Note: the PDK is modified. The flow below ran on ASAP7 with modified .lib files, in which the cells' delays, pin capacitances and power were randomly rescaled. The results are therefore not those of the original ASAP7. The other PDK files (.lef, .gds, wire RC) are unchanged.

===== src/rtl/i2c_temp_responder_if.sv =====
// Pad-side I2C signals of the temperature responder.
// SDA is open-drain: the responder only ever pulls it low.
interface i2c_temp_responder_if;
  logic scl_i;
  logic sda_i;
  logic sda_drive_low;

  modport master (
    output scl_i,
    output sda_i,
    input  sda_drive_low
  );

  modport slave (
    input  scl_i,
    input  sda_i,
    output sda_drive_low
  );
endinterface


===== src/rtl/i2c_temp_responder.sv =====
// ADT7420-style I2C responder serving a 13-bit temperature word.
// Bus lines are oversampled and filtered inside the clk domain.
module i2c_temp_responder #(
  parameter logic [6:0] DEV_ADDR   = 7'h4B,
  parameter int         FILTER_LEN = 3,
  parameter logic [7:0] ID_VALUE   = 8'hCB
) (
  input  logic                 clk,
  input  logic                 reset,
  i2c_temp_responder_if.slave  bus,
  input  logic [12:0]          temp_in,
  output logic [7:0]           config_o,
  output logic                 busy,
  output logic                 rd_done
);

  typedef enum logic [2:0] {
    IDLE, ADDR, ADDR_ACK, WR_BYTE,
    WR_ACK, RD_BYTE, RD_ACK, WAIT_STOP
  } state_t;

  localparam int RW = $clog2(FILTER_LEN + 1);
  localparam logic [RW-1:0] RUN_MAX = RW'(FILTER_LEN - 1);

  state_t state, state_n;

  logic [1:0]  raw, s1, s2, filt;
  logic        scl, sda, scl_q, sda_q;
  logic        scl_rise, scl_fall;
  logic        start_ev, stop_ev;
  logic [3:0]  cnt;
  logic [7:0]  rx, tx, pointer, rd_byte;
  logic [15:0] snapshot;
  logic        first_wr, ack_seen;
  logic        byte_done, addr_hit;

  assign raw = {bus.sda_i, bus.scl_i};

  // Two-flop synchronizer, preset to the idle-bus level.
  always_ff @(posedge clk) begin
    if (reset) begin
      s1 <= 2'b11;
      s2 <= 2'b11;
    end else begin
      s1 <= raw;
      s2 <= s1;
    end
  end

  for (genvar g = 0; g < 2; g++) begin : g_flt
    logic [RW-1:0] run;
    logic          lvl;
    assign filt[g] = lvl;
    // Adopt a new level after FILTER_LEN identical samples.
    always_ff @(posedge clk) begin
      if (reset) begin
        run <= '0;
        lvl <= 1'b1;
      end else if (s2[g] == lvl) begin
        run <= '0;
      end else if (run == RUN_MAX) begin
        run <= '0;
        lvl <= s2[g];
      end else begin
        run <= run + RW'(1);
      end
    end
  end

  assign scl = filt[0];
  assign sda = filt[1];

  // Previous filtered levels for edge and condition detection.
  always_ff @(posedge clk) begin
    if (reset) begin
      scl_q <= 1'b1;
      sda_q <= 1'b1;
    end else begin
      scl_q <= scl;
      sda_q <= sda;
    end
  end

  assign scl_rise  = scl & ~scl_q;
  assign scl_fall  = ~scl & scl_q;
  assign start_ev  = scl & scl_q & sda_q & ~sda;
  assign stop_ev   = scl & scl_q & ~sda_q & sda;
  assign byte_done = (cnt == 4'd8);
  assign addr_hit  = (rx[7:1] == DEV_ADDR);

  // Read-side register map.
  always_comb begin
    rd_byte = 8'h00;
    unique case (1'b1)
      pointer == 8'h00: rd_byte = snapshot[15:8];
      pointer == 8'h01: rd_byte = snapshot[7:0];
      pointer == 8'h03: rd_byte = config_o;
      pointer == 8'h0B: rd_byte = ID_VALUE;
      default: ;
    endcase
  end

  // State register.
  always_ff @(posedge clk) begin
    if (reset) state <= IDLE;
    else       state <= state_n;
  end

  // Next-state logic; STOP and START win in every state.
  always_comb begin
    state_n = state;
    if (stop_ev) begin
      state_n = IDLE;
    end else if (start_ev) begin
      state_n = ADDR;
    end else begin
      unique case (state)
        ADDR:
          if (scl_fall && byte_done)
            state_n = addr_hit ? ADDR_ACK : WAIT_STOP;
        ADDR_ACK:
          if (scl_fall)
            state_n = rx[0] ? RD_BYTE : WR_BYTE;
        WR_BYTE:
          if (scl_fall && byte_done) state_n = WR_ACK;
        WR_ACK:
          if (scl_fall) state_n = WR_BYTE;
        RD_BYTE:
          if (scl_fall && cnt == 4'd7) state_n = RD_ACK;
        RD_ACK:
          if (scl_rise && sda) state_n = WAIT_STOP;
          else if (scl_fall && ack_seen) state_n = RD_BYTE;
        default: state_n = state;
      endcase
    end
  end

  // Datapath: shifters, pointer, CONFIG and snapshot.
  always_ff @(posedge clk) begin
    if (reset) begin
      cnt      <= 4'd0;
      rx       <= 8'h00;
      tx       <= 8'h00;
      pointer  <= 8'h00;
      config_o <= 8'h00;
      snapshot <= 16'h0000;
      first_wr <= 1'b0;
      ack_seen <= 1'b0;
      rd_done  <= 1'b0;
    end else begin
      rd_done <= 1'b0;
      if (start_ev) begin
        cnt <= 4'd0;
      end else if (!stop_ev) begin
        unique case (state)
          ADDR, WR_BYTE: begin
            if (scl_rise && !byte_done) begin
              rx  <= {rx[6:0], sda};
              cnt <= cnt + 4'd1;
            end
            if (scl_fall && byte_done) begin
              cnt <= 4'd0;
              if (state == ADDR) begin
                first_wr <= 1'b1;
                if (addr_hit && rx[0])
                  snapshot <= {temp_in, 3'b000};
              end else begin
                first_wr <= 1'b0;
                if (first_wr) begin
                  pointer <= rx;
                end else begin
                  if (pointer == 8'h03) config_o <= rx;
                  pointer <= pointer + 8'd1;
                end
              end
            end
          end
          ADDR_ACK:
            if (scl_fall) begin
              cnt <= 4'd0;
              tx  <= rd_byte;
            end
          RD_BYTE:
            if (scl_fall) begin
              if (cnt == 4'd7) begin
                ack_seen <= 1'b0;
              end else begin
                tx  <= {tx[6:0], 1'b0};
                cnt <= cnt + 4'd1;
              end
            end
          RD_ACK: begin
            if (scl_rise) begin
              ack_seen <= ~sda;
              pointer  <= pointer + 8'd1;
              rd_done  <= (pointer == 8'h01);
            end
            if (scl_fall && ack_seen) begin
              tx  <= rd_byte;
              cnt <= 4'd0;
            end
          end
          default: ;
        endcase
      end
    end
  end

  // Outputs: SDA pull-low enable and busy flag.
  always_comb begin
    bus.sda_drive_low = 1'b0;
    unique case (state)
      ADDR_ACK, WR_ACK: bus.sda_drive_low = 1'b1;
      RD_BYTE:          bus.sda_drive_low = ~tx[7];
      default:          bus.sda_drive_low = 1'b0;
    endcase
    busy = (state != IDLE);
  end

endmodule

===== src/flat_wrapper.sv =====
// flat-port wrapper written by rule: the top's interface ports become plain ports
module i2c_temp_responder_flat 
#(
  parameter logic [6:0] DEV_ADDR   = 7'h4B,
  parameter int         FILTER_LEN = 3,
  parameter logic [7:0] ID_VALUE   = 8'hCB
)
  (clk, reset, temp_in, config_o, busy, rd_done, bus_scl_i, bus_sda_i, bus_sda_drive_low);
  i2c_temp_responder_if bus_i ();
  input  logic clk;
  input  logic reset;
  input  logic [12:0] temp_in;
  output logic [7:0] config_o;
  output logic busy;
  output logic rd_done;
  input wire logic [$bits(bus_i.scl_i)-1:0] bus_scl_i;
  input wire logic [$bits(bus_i.sda_i)-1:0] bus_sda_i;
  output wire logic [$bits(bus_i.sda_drive_low)-1:0] bus_sda_drive_low;
  assign bus_i.scl_i = bus_scl_i;
  assign bus_i.sda_i = bus_sda_i;
  assign bus_sda_drive_low = bus_i.sda_drive_low;
  i2c_temp_responder #(.DEV_ADDR(DEV_ADDR), .FILTER_LEN(FILTER_LEN), .ID_VALUE(ID_VALUE)) u_core (.clk(clk), .reset(reset), .bus(bus_i), .temp_in(temp_in), .config_o(config_o), .busy(busy), .rd_done(rd_done));
endmodule

===== config.mk =====
export PLATFORM = asap7
export DESIGN_NAME = i2c_temp_responder_flat
export DESIGN_NICKNAME = d
export VERILOG_FILES = /design/src/rtl/i2c_temp_responder_if.sv /design/src/rtl/i2c_temp_responder.sv /design/src/flat_wrapper.sv
export SDC_FILE = /design/constraint.sdc
export NUM_CORES = 1
export LEC_CHECK = 0
export ABC_AREA = 1
export BUFFER_PORTS_ARGS = -buffer_cell BUFx2_ASAP7_75t_R
export CAP_MARGIN = 20
export CORE_ASPECT_RATIO = 0.8
export CORE_MARGIN = 1
export CORE_UTILIZATION = 35
export CORNER = TC
export CTS_CLUSTER_DIAMETER = 8
export DETAILED_ROUTE_END_ITERATION = 7
export GPL_TIMING_DRIVEN = 1
export PLACE_DENSITY = 0.51
export SLEW_MARGIN = 20
export SYNTH_ARGS = -nofsm -noshare
export SYNTH_HDL_FRONTEND = slang
export SYNTH_SLANG_ARGS = --single-unit
export TC_NLDM_LIB_FILES = /design/modified/asap7sc7p5t_AO_RVT_TT_nldm_211120.lib /design/modified/asap7sc7p5t_INVBUF_RVT_TT_nldm_220122.lib /design/modified/asap7sc7p5t_OA_RVT_TT_nldm_211120.lib /design/modified/asap7sc7p5t_SIMPLE_RVT_TT_nldm_211120.lib /design/modified/asap7sc7p5t_SEQ_RVT_TT_nldm_220123.lib

===== constraint.sdc =====
# times in ps, capacitances in fF
create_clock -name clk -period 318 [get_ports clk]
set_input_delay 0 -clock clk [delete_from_list [all_inputs] [get_ports clk]]
set_output_delay 0 -clock clk [all_outputs]
set_load 1 [all_outputs]

===== asap7_excerpts/config.mk =====
# Some lines of asap7/config.mk
# The design's config.mk overrides what is set with ?=.
export DONT_USE_CELLS          = *x1p*_ASAP7* *xp*_ASAP7*
export DONT_USE_CELLS          += SDF* ICG*
export MIN_ROUTING_LAYER       ?= M2
export MIN_CLK_ROUTING_LAYER   ?= M4
export MAX_ROUTING_LAYER       ?= M7

===== asap7_excerpts/tech.lef =====
# Some lines of asap7/lef/asap7_tech_1x_201209.lef
LAYER M1
  TYPE ROUTING ;
  DIRECTION VERTICAL ;
  PITCH 0.036 ;
  WIDTH 0.018 ;
END M1
LAYER M2
  TYPE ROUTING ;
  DIRECTION HORIZONTAL ;
  WIDTH 0.018 ;
  PITCH 0.045 0.036 ;
END M2
LAYER M3
  TYPE ROUTING ;
  DIRECTION VERTICAL ;
  PITCH 0.036 ;
  WIDTH 0.018 ;
END M3
LAYER M4
  TYPE ROUTING ;
  DIRECTION HORIZONTAL ;
  PITCH 0.048 ;
  WIDTH 0.024 ;
END M4
LAYER M5
  TYPE ROUTING ;
  DIRECTION VERTICAL ;
  PITCH 0.048 ;
  WIDTH 0.024 ;
END M5
LAYER M6
  TYPE ROUTING ;
  DIRECTION HORIZONTAL ;
  PITCH 0.064 ;
  WIDTH 0.032 ;
END M6
LAYER M7
  TYPE ROUTING ;
  DIRECTION VERTICAL ;
  PITCH 0.064 ;
  WIDTH 0.032 ;
  TYPE ROUTING ;
  DIRECTION VERTICAL ;
END M7
# Some lines of asap7/lef/asap7sc7p5t_28_R_1x_220121a.lef
SITE asap7sc7p5t
  CLASS CORE ;
  SIZE 0.054 BY 0.270 ;
END asap7sc7p5t

===== asap7_excerpts/setRC.tcl =====
# Some lines of asap7/setRC.tcl
# Resistance in kohm and capacitance in fF, per um of wire. Final timing uses extracted values instead.
set_layer_rc -layer M2 -resistance 4.62311E-02 -capacitance 1.84542E-01
set_layer_rc -layer M3 -resistance 3.63251E-02 -capacitance 1.53955E-01
set_layer_rc -layer M4 -resistance 2.03083E-02 -capacitance 1.89434E-01
set_layer_rc -layer M5 -resistance 1.93005E-02 -capacitance 1.71593E-01
set_layer_rc -layer M6 -resistance 1.18619E-02 -capacitance 1.76146E-01
set_layer_rc -layer M7 -resistance 1.25311E-02 -capacitance 1.47030E-01
set_wire_rc -signal -resistance 3.23151E-02 -capacitance 1.73323E-01
set_wire_rc -clock -resistance 5.13971E-02 -capacitance 1.44549E-01

===== asap7_excerpts/modified/cells.lib =====
/* Modified .lib (not the original ASAP7 values) */
/* An excerpt, not the whole library; the values are the modified ones that the flow read. Cells:
   for some kinds of gate, the type with the most total area after synthesis of the first run. Some
   cells of the worst setup path after layout of the first run are included. Some of that path's
   arcs have their delay table, with only the index points near the path's slews and loads. Of an
   arc's conditions, only those that set its delay on the path are kept. The other tables are
   samples, cut to their first index points. All files have the units and conditions of the first.
   Other cells, attributes and tables are omitted. */
/* /design/modified/asap7sc7p5t_AO_RVT_TT_nldm_211120.lib (modified) */
library (asap7sc7p5t_AO_RVT_TT_nldm_211120) {
  delay_model : table_lookup;
  capacitive_load_unit (1,ff);
  leakage_power_unit : "1pW";
  time_unit : "1ps";
  voltage_unit : "1V";
  input_threshold_pct_fall : 50;
  input_threshold_pct_rise : 50;
  nom_voltage : 0.7;
  output_threshold_pct_fall : 50;
  output_threshold_pct_rise : 50;
  slew_lower_threshold_pct_fall : 10;
  slew_lower_threshold_pct_rise : 10;
  slew_upper_threshold_pct_fall : 90;
  slew_upper_threshold_pct_rise : 90;
  lu_table_template (delay_template_7x7_x1) {
    variable_1 : input_net_transition;
    variable_2 : total_output_net_capacitance;
  }
  power_lut_template (power_template_7x7_x1) {
    variable_1 : input_transition_time;
    variable_2 : total_output_net_capacitance;
  }
  cell (AO21x1_ASAP7_75t_R) {
    area : 0.08748;
    pin (Y) {
      direction : output;
      function : "(A1 * A2) + (B)";
      timing () {
        related_pin : "B";
        timing_sense : positive_unate;
        timing_type : combinational;
        when : "(!A1 * A2)";
        cell_fall (delay_template_7x7_x1) {
          index_1 ("5, 10");
          index_2 ("1.44, 2.88");
          values ( \
            "19.8048, 24.1762", \
            "20.8412, 25.2099" \
          );
        }
      }
    }
    pin (A1) {
      direction : input;
      capacitance : 0.400338;
      rise_capacitance : 0.400338;
      fall_capacitance : 0.394185;
    }
    pin (A2) {
      direction : input;
      capacitance : 0.410414;
      rise_capacitance : 0.410414;
      fall_capacitance : 0.410119;
    }
    pin (B) {
      direction : input;
      capacitance : 0.410931;
      rise_capacitance : 0.406447;
      fall_capacitance : 0.410931;
    }
  }
  cell (AOI21x1_ASAP7_75t_R) {
    area : 0.11664;
    leakage_power () {
      value : 252.648;
    }
    pin (Y) {
      direction : output;
      function : "(!A1 * !B) + (!A2 * !B)";
      internal_power () {
        related_pin : "B";
        when : "(!A1 * !A2)";
        rise_power (power_template_7x7_x1) {
          index_1 ("5, 10");
          index_2 ("0.36, 0.72");
          values ( \
            "0.172487, 0.175171", \
            "0.16858, 0.171918" \
          );
        }
      }
    }
    pin (A1) {
      direction : input;
      capacitance : 0.801014;
      rise_capacitance : 0.791158;
      fall_capacitance : 0.801014;
    }
    pin (A2) {
      direction : input;
      capacitance : 0.693568;
      rise_capacitance : 0.693568;
      fall_capacitance : 0.692975;
    }
    pin (B) {
      direction : input;
      capacitance : 0.816746;
      rise_capacitance : 0.816746;
      fall_capacitance : 0.815328;
    }
  }
}
/* /design/modified/asap7sc7p5t_INVBUF_RVT_TT_nldm_220122.lib (modified) */
library (asap7sc7p5t_INVBUF_RVT_TT_nldm_211120) {
  lu_table_template (delay_template_7x7_x1) {
    variable_1 : input_net_transition;
    variable_2 : total_output_net_capacitance;
  }
  cell (BUFx12f_ASAP7_75t_R) {
    area : 0.26244;
    leakage_power () {
      value : 1432.45;
    }
    pin (Y) {
      direction : output;
      function : "A";
    }
    pin (A) {
      direction : input;
      capacitance : 1.7103;
      rise_capacitance : 1.7103;
      fall_capacitance : 1.70923;
    }
  }
  cell (BUFx2_ASAP7_75t_R) {
    area : 0.0729;
    pin (Y) {
      direction : output;
      function : "A";
      timing () {
        related_pin : "A";
        timing_sense : positive_unate;
        timing_type : combinational;
        cell_fall (delay_template_7x7_x1) {
          index_1 ("10, 20, 40");
          index_2 ("1.44, 2.88, 5.76");
          values ( \
            "29.2237, 33.6758, 41.3077", \
            "34.5597, 38.8877, 46.4225", \
            "43.8934, 48.4613, 56.1233" \
          );
        }
      }
    }
    pin (A) {
      direction : input;
      capacitance : 0.390024;
      rise_capacitance : 0.390024;
      fall_capacitance : 0.389988;
    }
  }
  cell (INVx1_ASAP7_75t_R) {
    area : 0.04374;
    leakage_power () {
      value : 120.223;
    }
    pin (Y) {
      direction : output;
      function : "!A";
      timing () {
        related_pin : "A";
        timing_sense : negative_unate;
        timing_type : combinational;
        cell_fall (delay_template_7x7_x1) {
          index_1 ("40, 80");
          index_2 ("0.72, 1.44");
          values ( \
            "10.2171, 13.7234", \
            "13.3653, 18.2628" \
          );
        }
      }
    }
    pin (A) {
      direction : input;
      capacitance : 0.595131;
      rise_capacitance : 0.595131;
      fall_capacitance : 0.594861;
    }
  }
}
/* /design/modified/asap7sc7p5t_OA_RVT_TT_nldm_211120.lib (modified) */
library (asap7sc7p5t_OA_RVT_TT_nldm_211120) {
  lu_table_template (delay_template_7x7_x1) {
    variable_1 : input_net_transition;
    variable_2 : total_output_net_capacitance;
  }
  cell (OA21x2_ASAP7_75t_R) {
    area : 0.10206;
    leakage_power () {
      value : 327.192;
    }
    pin (Y) {
      direction : output;
      function : "(A1 * B) + (A2 * B)";
      timing () {
        related_pin : "A1";
        timing_sense : positive_unate;
        timing_type : combinational;
        cell_fall (delay_template_7x7_x1) {
          index_1 ("10, 20");
          index_2 ("1.44, 2.88");
          values ( \
            "25.368, 28.8795", \
            "27.9168, 31.4242" \
          );
        }
      }
    }
    pin (A1) {
      direction : input;
      capacitance : 0.4382;
      rise_capacitance : 0.432245;
      fall_capacitance : 0.4382;
    }
    pin (A2) {
      direction : input;
      capacitance : 0.462064;
      rise_capacitance : 0.4613;
      fall_capacitance : 0.462064;
    }
    pin (B) {
      direction : input;
      capacitance : 0.452397;
      rise_capacitance : 0.452397;
      fall_capacitance : 0.446438;
    }
  }
}
/* /design/modified/asap7sc7p5t_SIMPLE_RVT_TT_nldm_211120.lib (modified) */
library (asap7sc7p5t_SIMPLE_RVT_TT_nldm_211120) {
  lu_table_template (delay_template_7x7_x1) {
    variable_1 : input_net_transition;
    variable_2 : total_output_net_capacitance;
  }
  power_lut_template (power_template_7x7_x1) {
    variable_1 : input_transition_time;
    variable_2 : total_output_net_capacitance;
  }
  cell (AND3x1_ASAP7_75t_R) {
    area : 0.08748;
    leakage_power () {
      value : 119.904;
    }
    pin (Y) {
      direction : output;
      function : "(A * B * C)";
      timing () {
        related_pin : "A";
        timing_sense : positive_unate;
        timing_type : combinational;
        cell_rise (delay_template_7x7_x1) {
          index_1 ("5, 10");
          index_2 ("0.72, 1.44");
          values ( \
            "28.6932, 33.6481", \
            "30.3907, 35.4076" \
          );
        }
      }
    }
    pin (A) {
      direction : input;
      capacitance : 0.542575;
      rise_capacitance : 0.541974;
      fall_capacitance : 0.542575;
    }
    pin (B) {
      direction : input;
      capacitance : 0.508774;
      rise_capacitance : 0.508774;
      fall_capacitance : 0.497813;
    }
    pin (C) {
      direction : input;
      capacitance : 0.508107;
      rise_capacitance : 0.508107;
      fall_capacitance : 0.496135;
    }
  }
  cell (NAND2x2_ASAP7_75t_R) {
    area : 0.1458;
    pin (Y) {
      direction : output;
      function : "(!A) + (!B)";
      timing () {
        related_pin : "A";
        timing_sense : negative_unate;
        timing_type : combinational;
        cell_rise (delay_template_7x7_x1) {
          index_1 ("20, 40, 80, 160");
          index_2 ("2.88, 5.76");
          values ( \
            "19.6245, 25.7627", \
            "26.5476, 33.6904", \
            "36.4154, 46.0386", \
            "50.3258, 63.4138" \
          );
        }
      }
    }
    pin (A) {
      direction : input;
      capacitance : 1.46076;
      rise_capacitance : 1.46076;
      fall_capacitance : 1.40413;
    }
    pin (B) {
      direction : input;
      capacitance : 1.55004;
      rise_capacitance : 1.54899;
      fall_capacitance : 1.55004;
    }
  }
  cell (NAND3x1_ASAP7_75t_R) {
    area : 0.16038;
    leakage_power () {
      value : 277.257;
    }
    pin (Y) {
      direction : output;
      function : "(!A) + (!B) + (!C)";
    }
    pin (A) {
      direction : input;
      capacitance : 0.983121;
      rise_capacitance : 0.982292;
      fall_capacitance : 0.983121;
    }
    pin (B) {
      direction : input;
      capacitance : 0.957851;
      rise_capacitance : 0.957851;
      fall_capacitance : 0.917449;
    }
    pin (C) {
      direction : input;
      capacitance : 0.91808;
      rise_capacitance : 0.91808;
      fall_capacitance : 0.873863;
    }
  }
  cell (NOR2x1_ASAP7_75t_R) {
    area : 0.08748;
    leakage_power () {
      value : 93.5516;
    }
    pin (Y) {
      direction : output;
      function : "(!A * !B)";
      timing () {
        related_pin : "A";
        timing_sense : negative_unate;
        timing_type : combinational;
        cell_rise (delay_template_7x7_x1) {
          index_1 ("5, 10");
          index_2 ("0.72, 1.44, 2.88");
          values ( \
            "7.59685, 9.89336, 14.4175", \
            "8.8276, 11.1422, 15.6899" \
          );
        }
      }
      internal_power () {
        related_pin : "B";
        rise_power (power_template_7x7_x1) {
          index_1 ("5, 10");
          index_2 ("0.72, 1.44, 2.88");
          values ( \
            "0.150533, 0.153484, 0.155604", \
            "0.145761, 0.1503, 0.15156" \
          );
        }
      }
    }
    pin (A) {
      direction : input;
      capacitance : 0.941278;
      rise_capacitance : 0.905918;
      fall_capacitance : 0.941278;
    }
    pin (B) {
      direction : input;
      capacitance : 0.956149;
      rise_capacitance : 0.956149;
      fall_capacitance : 0.953827;
    }
  }
  cell (OR3x1_ASAP7_75t_R) {
    area : 0.08748;
    leakage_power () {
      value : 198.561;
    }
    pin (Y) {
      direction : output;
      function : "(A) + (B) + (C)";
      timing () {
        related_pin : "A";
        timing_sense : positive_unate;
        timing_type : combinational;
        cell_rise (delay_template_7x7_x1) {
          index_1 ("5, 10");
          index_2 ("0.72, 1.44");
          values ( \
            "13.4377, 16.5286", \
            "15.1302, 18.2152" \
          );
        }
      }
    }
    pin (A) {
      direction : input;
      capacitance : 0.591509;
      rise_capacitance : 0.591509;
      fall_capacitance : 0.589412;
    }
    pin (B) {
      direction : input;
      capacitance : 0.553062;
      rise_capacitance : 0.541743;
      fall_capacitance : 0.553062;
    }
    pin (C) {
      direction : input;
      capacitance : 0.553348;
      rise_capacitance : 0.540973;
      fall_capacitance : 0.553348;
    }
  }
  cell (XOR2x2_ASAP7_75t_R) {
    area : 0.16038;
    leakage_power () {
      value : 447.482;
    }
    pin (Y) {
      direction : output;
      function : "(A * !B) + (!A * B)";
      timing () {
        related_pin : "A";
        timing_sense : positive_unate;
        timing_type : combinational;
        when : "!B";
        cell_rise (delay_template_7x7_x1) {
          index_1 ("5, 10, 20");
          index_2 ("1.44, 2.88");
          values ( \
            "18.1419, 21.2187", \
            "19.0919, 22.1666", \
            "20.8535, 23.9139" \
          );
        }
      }
    }
    pin (A) {
      direction : input;
      capacitance : 0.607752;
      rise_capacitance : 0.553837;
      fall_capacitance : 0.607752;
    }
    pin (B) {
      direction : input;
      capacitance : 0.64154;
      rise_capacitance : 0.64154;
      fall_capacitance : 0.636462;
    }
  }
}
/* /design/modified/asap7sc7p5t_SEQ_RVT_TT_nldm_220123.lib (modified) */
library (asap7sc7p5t_SEQ_RVT_TT_nldm_220123) {
  lu_table_template (delay_template_7x7) {
    variable_1 : input_net_transition;
    variable_2 : total_output_net_capacitance;
  }
  power_lut_template (passive_power_template_7x1) {
    variable_1 : input_transition_time;
  }
  cell (DFFHQNx1_ASAP7_75t_R) {
    area : 0.2916;
    leakage_power () {
      value : 530.692;
    }
    pin (QN) {
      direction : output;
      function : "IQN";
    }
    pin (CLK) {
      direction : input;
      capacitance : 0.41302;
      rise_capacitance : 0.412786;
      fall_capacitance : 0.41302;
      internal_power () {
        when : "(!D * !QN)";
        fall_power (passive_power_template_7x1) {
          index_1 ("5, 10, 20");
          values ( \
            "0.378732, 0.376467, 0.372574" \
          );
        }
      }
    }
    pin (D) {
      direction : input;
      capacitance : 0.486175;
      rise_capacitance : 0.486175;
      fall_capacitance : 0.483464;
    }
    ff (IQN,IQNN) {
      clocked_on : "CLK";
      next_state : "!D";
    }
  }
  cell (DFFHQNx2_ASAP7_75t_R) {
    area : 0.30618;
    pin (QN) {
      direction : output;
      function : "IQN";
      timing () {
        related_pin : "CLK";
        timing_sense : non_unate;
        timing_type : rising_edge;
        cell_fall (delay_template_7x7) {
          index_1 ("10, 20, 40");
          index_2 ("5.76, 11.52, 23.04");
          values ( \
            "60.0518, 71.1721, 89.0255", \
            "62.7304, 73.8514, 91.7074", \
            "67.3172, 78.4405, 96.2879" \
          );
        }
      }
    }
    pin (CLK) {
      direction : input;
      capacitance : 0.413127;
      rise_capacitance : 0.413127;
      fall_capacitance : 0.412829;
    }
    pin (D) {
      direction : input;
      capacitance : 0.486355;
      rise_capacitance : 0.486355;
      fall_capacitance : 0.48361;
    }
    ff (IQN,IQNN) {
      clocked_on : "CLK";
      next_state : "!D";
    }
  }
}

Results with the modified .lib:
Use of the excerpt's cells after synthesis of the first run
{ "synth_cell_usage": {"columns": ["cell_type", "n", "area_um2"], "rows": [
  ["DFFHQNx1", 67, 19.537],
  ["AOI21x1", 98, 11.431],
  ["NOR2x1", 74, 6.474],
  ["INVx1", 115, 5.030],
  ["NAND3x1", 23, 3.689],
  ["OA21x2", 11, 1.123],
  ["BUFx12f", 4, 1.050],
  ["AO21x1", 10, 0.875],
  ["BUFx2", 11, 0.802],
  ["XOR2x2", 5, 0.802],
  ["NAND2x2", 4, 0.583],
  ["AND3x1", 6, 0.525],
  ["OR3x1", 4, 0.350],
  ["other types (18)", 116, 14.799],
  ["total", 548, 67.068]
]} }

Worst setup path after layout of the first run, arc by arc
Extracted parasitics: loads include the wires, and delays are computed at the effective capacitance, not at the whole load.
{ "layout_launch": {"path_type": "reg2out", "launch_clk_at_ps": 91.8} }
{ "layout_path_arcs": {"columns": ["cell_type", "pins", "edge_in_out", "wire_delay_in_ps", "input_transition_ps", "fanout", "load_fF", "cell_delay_ps"], "rows": [
  ["DFFHQNx2", "CLK to QN", "rise to fall", 0.0, 33.1, 10, 12.47, 77.2],
  ["NAND2x2", "A to Y", "fall to rise", 2.4, 53.9, 4, 5.08, 35.9],
  ["INVx1", "A to Y", "rise to fall", 0.1, 40.5, 2, 1.26, 12.9],
  ["OA21x2", "A1 to Y", "fall to fall", 0.1, 14.1, 1, 0.51, 24.2],
  ["AO21x1", "B to Y", "fall to fall", 0.0, 9.1, 1, 1.61, 21.0],
  ["BUFx2", "A to Y", "fall to fall", 0.5, 13.8, 1, 1.13, 30.2]
]} }
{ "layout_capture": {"t_arrival_ps": 296.4, "t_required_ps": 318.0, "slack_ps": 21.6} }

Results with the modified .lib:
==> run metrics, run 1 <==
Max Slew Vio Count 0; hold_sp temp_in[4]; initial core utilization 35.7%; pin count of the biggest net entering global routing 47; Skew-Pair Late Insertion Delay 92 ps; Vias/cell 6.24; Max-Cap Viols 0; CTS buffer count 9; wire length on M2 573 um; Worst Tran Pin Value 140 ps; first-pass GRT wire length 2.02 mm; fill count 951; area delta synth->final 11.2%; Synth Warn # 1; violation count after the first detailed-routing iteration 100; critical path class flop to primary output; Mapped Area 67.1 um2; M3 WL post-DR 559 um; worst hold slack 5.17 ps; Synth top area share 29.1%; fmax 3.37 GHz; CP max FO 10; share of post-route cells with drive strength above 1 22.9%; element type at the critical path end primary output; pre-CTS setup slack 39.8 ps; Vias 4457; vias in the first global route 4233; register area share after synthesis 29.1%; Final Critical Period 296 ps; top cells by count, synth INVx1, AOI21x1, NOR2x1, DFFHQNx1, NAND2x1; startpoint types flop; ant diodes 0; Synth Instances 548; clock root buffer BUFx4; largest family of logic cells by synthesized area compound AO/OA/AOI/OAI gates; die height 14.4 um; fraction of registers with async set/reset 0%; Row Count 45; WP data required 318 ps; Synth area leader DFFHQNx1; Slew headroom 56.2%; Core Region 188 um2; depth of the worst register-to-register path 8; Fin Setup TNS 0 ps; CTS sink cnt 67; # nets final 636; CTS H-tree depth 3; IO Port Bufs 27; drt wl/cell 1.71 um; status finished clean; Non-Filler Instances 714; HPWL Detailed 904 um; post-route ant nets 0; Reg-to-Reg Start u_core.state[0]; RSZ-0062 raised after global routing false; total gr overflow 0; die area 251 um2; Post-Route Utilization 39.8%; dpl cells 641; CTS tree done; syn nets 565; Setup violations, final 0; M4 WL 62 um; fin area 74.6 um2; Initial DRT Pass Iterations 3; Critical Path AT 296 ps; hold path cells 6; Simple-Gate Fraction of Synth Area 27.2%; Synth area leaders DFFHQNx1, AOI21x1, NOR2x1; clock slew at reported path FFs 33 ps; Compound-Gate Fraction of Synth Area 29.1%; Top FF cell, synth DFFHQNx1; DP Area 68.8 um2; adder-cell share of the synthesized area 0%; Final Hold Fails 0; post-synthesis xor/xnor area fraction 1.67%; Placer Congestion 0.559; Post-Syn Area per Cell 0.122 um2; Setup Buffers After CTS 0; count leader, synth INVx1; I/O pins 28; final wirelength 1.22 mm; library cells used by synthesis 31; GRT Overall Usage 6.29%; Layout Skew 6.02 ps; worst-case clock buffer depth 2; final worst path period share 93.2%; Power Dens Cells 8070 mW/mm2; Peak VDD IR 0.00223 V; hold crit path type input port to flop; synthesized flop and latch total 67; DRC viols 0; Lkg Pwr 127 nW; Final Power 602 uW; CP Launch Point u_core.state[1]; Die X 17.5 um; Setup WS post-layout 21.6 ps
[power breakdown]
group,internal (mW),leakage (nW),total (mW),switching [mW]
Combinational,0.0753,89.6,0.256,0.181
Sequential,0.188,34.2,0.220,0.0317
Clock,0.0379,3.53,0.126,0.0884
[registers in the layout (all words and copies together), names as in the netlist]
| signal | cells |
|---|---|
| u_core.ack_seen | 1 |
| u_core.cnt | 4 |
| u_core.config_o | 8 |
| u_core.first_wr | 1 |
| u_core.g_flt.lvl | 2 |
| u_core.g_flt.run | 4 |
| u_core.pointer | 8 |
| u_core.rd_done | 1 |
| u_core.rx | 8 |
| u_core.s1 | 2 |
| u_core.s2 | 2 |
| u_core.scl_q | 1 |
| u_core.sda_q | 1 |
| u_core.snapshot | 13 |
| u_core.state | 3 |
| u_core.tx | 8 |
[critical path, cell delays in order (launching register included)]
cell and delay [ps]:
DFFHQNx2 77, NAND2x2 36, INVx1 13, OA21x2 24
AO21x1 21, BUFx2 30
[cell families (layout without fill, tap and decap cells)]
| group | after synthesis | in the layout |
|---|---|---|
| AO/OA/AOI/OAI | 157 | 157 |
| buffers and inverters | 147 | 223 |
| XOR/XNOR | 7 | 7 |
| flip-flops | 67 | 67 |
| AND/OR/NAND/NOR | 170 | 170 |
[timing repair]
item / 4_1_cts / 5_1_grt
endpoints found under the setup margin: 0 / 1
gates resized for setup: 0 / 2
hold buffers: 56 / 1
hold endpoints to repair: 32 / 1
[per-layer routing]
metal | global-route usage [%] | part of all wire, %
M2 | 15.4 | 47
M3 | 11.6 | 46
M4 | 2.14 | 5.1
M5 | 1.59 | 2.0
M6 | 0 | 0
M7 | 0 | 0
[final timing paths]
path / endpoint / slack (ps)
max: bus_sda_drive_low / 22
min: u_core.snapshot[7] / 5
max reg2reg: u_core.snapshot[3] / 43
min reg2reg: u_core.s2[0] / 37
[layout by cell type, fill, tap and decap left out, types with 11 or more instances in the layout]
master / instances
INVx1: 115
AOI211x1: 25
BUFx2: 84
OA21x2: 11
NAND2x1: 36
NOR2x1: 74
DFFHQNx1: 65
AOI21x1: 98
NAND3x1: 23
[cell type report]
cell class / count / area [um2] / area share, %
well taps: 90 / 2.62 / 3.52
multi-input cells: 334 / 38.9 / 52.2
repair buffers: 86 / 6.42 / 8.60
clock inverters: 5 / 0.408 / 0.547
clock buffers: 11 / 1.17 / 1.56
flip-flops and latches: 67 / 19.6 / 26.2
inverters: 121 / 5.51 / 7.39
Note: power is estimated with default switching activity, not from simulation.
==> run 2: changes to the inputs <==
--- a/config.mk
+++ b/config.mk
@@ -15,6 +15,7 @@
 export CTS_CLUSTER_DIAMETER = 8
 export DETAILED_ROUTE_END_ITERATION = 7
 export GPL_TIMING_DRIVEN = 1
+export MAX_ROUTING_LAYER = M5
 export PLACE_DENSITY = 0.51
 export SLEW_MARGIN = 20
 export SYNTH_ARGS = -nofsm -noshare
Results with the modified .lib:
==> run metrics, run 2 (synthesized netlist as in run 1, its figures left out) <==
Post-Route Utilization 39.9%; Top reg by flops u_core.snapshot; CP peak stage delay 77 ps; die area 251 um2; Worst path slowest cell DFFHQNx2; drt wl/cell 1.71 um; violation count after the first detailed-routing iteration 55; Final Power 604 uW; CP Launch Point u_core.state[1]; hold crit path type input port to flop; M4 WL 53 um; Final Critical Period 300 ps; HPWL Detailed 901 um; # nets final 640; max reg flops 13; worst hold slack 5.71 ps; status finished clean; Setup WS post-layout 18.0 ps; final worst path period share 94.3%; RSZ-0062 raised after global routing false; vias in the first global route 4137; GRT Overall Usage 8.26%; commonest non-fill, non-tap cell in the layout INVx1; post-route ant nets 0; share of post-route cells with drive strength above 1 23.4%; Setup violations, final 0; Vias 4451; Power Dens Cells 8060 mW/mm2; Slew headroom 59.6%; Core Region 188 um2; DRC viols 0; crit path buf inv count 2; Max-Cap Viols 0; pre-CTS setup slack 38.6 ps; Vias/cell 6.20; fin area 74.9 um2; CTS buffer count 9; sequence of cells on the critical path NAND2x2 -> INVx1 -> OA21x2 -> AO21x1 -> BUFx2; Max Slew Vio Count 0; startpoint types flop; depth of the worst register-to-register path 9; die height 14.4 um; Fin Setup TNS 0 ps; DP Area 68.8 um2; fmax 3.33 GHz; hold path cells 6; CTS H-tree depth 3; first-pass GRT wire length 2.03 mm; final wirelength 1.23 mm; initial core utilization 35.7%; ant diodes 0; delay-heaviest family, CP flip-flops; M3 WL post-DR 562 um; clock slew at reported path FFs 34 ps; Skew-Pair Late Insertion Delay 93 ps; clock root buffer BUFx4; dpl cells 641; Setup Buffers After CTS 0; Worst Tran Pin Value 129 ps; Non-Filler Instances 718; pin count of the biggest net entering global routing 47; Placer Congestion 0.614; WP data required 318 ps; instance count on the critical path 5; Layout Skew 6.15 ps; IO Port Bufs 27; CTS sink cnt 67; CP max FO 10; Row Count 45; Lkg Pwr 128 nW; most frequent cells in the layout INVx1, AOI21x1, BUFx2; CTS tree done; Initial DRT Pass Iterations 3; Peak VDD IR 0.00220 V; area delta synth->final 11.7%; Final Hold Fails 0; fill count 938; I/O pins 28; total gr overflow 0; Die X 17.5 um; worst-case clock buffer depth 2; Critical Path AT 300 ps; Reg-to-Reg Start u_core.state[0]; hold_sp temp_in[6]; wire length on M2 586 um; critical path class flop to primary output; element type at the critical path end primary output
## run 2: cell types whose count changed in the layout (fill, tap and decap cells not counted)
cell,delta
BUFx2,+4
## run 2: power breakdown
| part | total [mW] | switching, mW | internal, mW |
|---|---|---|---|
| Clock | 0.128 | 0.0898 | 0.0379 |
| Combinational | 0.256 | 0.181 | 0.0753 |
| Sequential | 0.220 | 0.0319 | 0.188 |
## run 2: path summary, 6_finish.rpt
kind / to / slack [ps]
max: bus_sda_drive_low / 18
max reg2reg: u_core.tx[5] / 40
min reg2reg: u_core.s2[0] / 37
min: u_core.snapshot[9] / 6
## run 2: metal layers
layer | GRT usage, % | part of all wire (%)
M6 | - | 0
M7 | - | 0
M5 | 1.61 | 2.0
M2 | 16.0 | 48
M4 | 2.02 | 4.3
M3 | 11.5 | 46
## run 2: layout make-up
cell class                      count  area (um2)  area share [%]
Multi-Input combinational cell    334        38.9            52.0
Sequential cell                    67        19.6            26.1
Tap cell                           90        2.62            3.50
Timing Repair Buffer               90        6.71            8.95
Clock inverter                      5       0.408           0.545
Inverter                          121        5.51            7.36
Clock buffer                       11        1.17            1.56
## run 2: worst register-to-register path: stages (launching register included)
cell	delay (ps)
DFFHQNx1	82
INVx8	22
NOR2x2	14
NAND2x1	24
NOR2x1	13
AOI211x1	39
NAND2x2	39
AOI21x1	16
INVx1	13
NOR2x2	8
## run 2: timing repair
action / 4_1_cts / 5_1_grt
setup endpoints to repair: 0 / 1
endpoints found under the hold margin: 32 / 1
gates resized for setup: 0 / 2
hold buffers: 60 / 1
==> run 3: changes to the inputs <==
--- a/config.mk
+++ b/config.mk
@@ -8,6 +8,8 @@
 export ABC_AREA = 1
 export BUFFER_PORTS_ARGS = -buffer_cell BUFx2_ASAP7_75t_R
 export CAP_MARGIN = 20
+export CELL_PAD_IN_SITES_DETAIL_PLACEMENT = 1
+export CELL_PAD_IN_SITES_GLOBAL_PLACEMENT = 1
 export CORE_ASPECT_RATIO = 0.8
 export CORE_MARGIN = 1
 export CORE_UTILIZATION = 35
@@ -16,7 +18,7 @@
 export DETAILED_ROUTE_END_ITERATION = 7
 export GPL_TIMING_DRIVEN = 1
 export MAX_ROUTING_LAYER = M5
-export PLACE_DENSITY = 0.51
+export PLACE_DENSITY = 0.61
 export SLEW_MARGIN = 20
 export SYNTH_ARGS = -nofsm -noshare
 export SYNTH_HDL_FRONTEND = slang
Results with the modified .lib:
==> run metrics, run 3 (synthesized netlist as in run 1, its figures left out) <==
fin area 75.0 um2; Final Critical Period 300 ps; fmax 3.34 GHz; DRC viols 0; worst-case clock buffer depth 2; crit path buf inv count 2; clock slew at reported path FFs 36 ps; most frequent cells in the layout INVx1, AOI21x1, BUFx2; CTS H-tree depth 3; CP max FO 10; WP data required 318 ps; post-route ant nets 0; Final Hold Fails 0; share of post-route cells with drive strength above 1 23.7%; Peak VDD IR 0.00245 V; Critical Path AT 300 ps; Core Region 188 um2; wire length on M2 622 um; CTS buffer count 9; startpoint types flop; commonest non-fill, non-tap cell in the layout INVx1; Fin Setup TNS 0 ps; pre-CTS setup slack 40.1 ps; die height 14.4 um; pin count of the biggest net entering global routing 45; area delta synth->final 11.8%; initial core utilization 35.7%; violation count after the first detailed-routing iteration 51; Non-Filler Instances 720; Max-Cap Viols 0; ant diodes 0; Power Dens Cells 8130 mW/mm2; Placer Congestion 0.591; Row Count 45; dpl cells 641; Setup violations, final 0; Layout Skew 6.46 ps; I/O pins 28; vias in the first global route 4539; CP peak stage delay 79 ps; GRT Overall Usage 9.05%; sequence of cells on the critical path NAND2x2 -> INVx1 -> OA21x2 -> AO21x1 -> BUFx2; drt wl/cell 1.87 um; hold path cells 6; CTS tree done; critical path class flop to primary output; depth of the worst register-to-register path 8; Vias 4479; Setup WS post-layout 18.4 ps; IO Port Bufs 27; element type at the critical path end primary output; Slew headroom 58.0%; first-pass GRT wire length 2.22 mm; status finished clean; Initial DRT Pass Iterations 4; die area 251 um2; RSZ-0062 raised after global routing false; Die X 17.5 um; Post-Route Utilization 40.0%; final worst path period share 94.2%; M3 WL post-DR 650 um; clock root buffer BUFx4; final wirelength 1.35 mm; total gr overflow 0; Max Slew Vio Count 0; DP Area 68.8 um2; delay-heaviest family, CP flip-flops; Lkg Pwr 129 nW; Top reg by flops u_core.snapshot; hold crit path type input port to flop; instance count on the critical path 5; Skew-Pair Late Insertion Delay 95 ps; M4 WL 52 um; Worst path slowest cell DFFHQNx2; Worst Tran Pin Value 134 ps; max reg flops 13; CTS sink cnt 67; HPWL Detailed 973 um; # nets final 642; Vias/cell 6.22
==> run 3: power breakdown <==
group          total, mW  switching [mW]  internal, mW
combinational      0.260           0.184        0.0753
sequential         0.220          0.0324         0.188
clock              0.130          0.0965        0.0331
total              0.610           0.313         0.296
==> run 3: worst register-to-register path, stage delays in order, from the launching register on <==
cell and delay, ps:
DFFHQNx1 83, INVx8 22, NAND2x2 17, NOR2x1 15, NAND2x1 19, INVx1 52
AOI21x1 22, AOI211x1 13, BUFx2 33
==> run 3: final cells by class <==
class / instances / area, um2
Clock buffer: 9 / 0.919
Clock inverter: 7 / 0.598
Fill cell: 1181 / 113
Inverter: 121 / 5.51
Multi-Input combinational cell: 334 / 38.9
Sequential cell: 67 / 19.6
Tap cell: 90 / 2.62
Timing Repair Buffer: 92 / 6.85
==> run 3: worst paths after layout <==
kind / slack (ps) / startpoint / to
hold / removal: 10 / reset / u_core.ack_seen
setup reg to reg: 32 / u_core.state[0] / u_core.snapshot[11]
hold reg to reg: 36 / u_core.s1[0] / u_core.s2[0]
setup / recovery: 18 / u_core.state[1] / bus_sda_drive_low
==> run 3: through the flow <==
| step | total power [mW] | hold slack (ps) |
|---|---|---|
| after CTS | 0.617 | 4.78 |
| after global routing | 0.644 | 10.7 |
| after global placement | 0.479 | 25.8 |
| final | 0.610 | 9.52 |
| after detailed placement | 0.483 | 26.5 |
| after floorplan | 0.455 | 0.649 |
==> run 3: metal layers <==
metal / part of all wire [%] / global-route usage (%) / vias up
M3: 48 / 13.6 / 97
M6: 0 / - / 0
M1: - / - / 1890
M4: 3.9 / 2.03 / 22
M5: 1.6 / 1.46 / 0
M2: 46 / 16.7 / 2470
M7: 0 / - / -
==> run 3: repair_timing <==
action,in CTS,in global routing
setup buffers,0,0
cloned,0,0
endpoints found under the setup margin,1,1
hold buffers,63,0
gates resized for setup,1,1
endpoints found under the hold margin,35,0
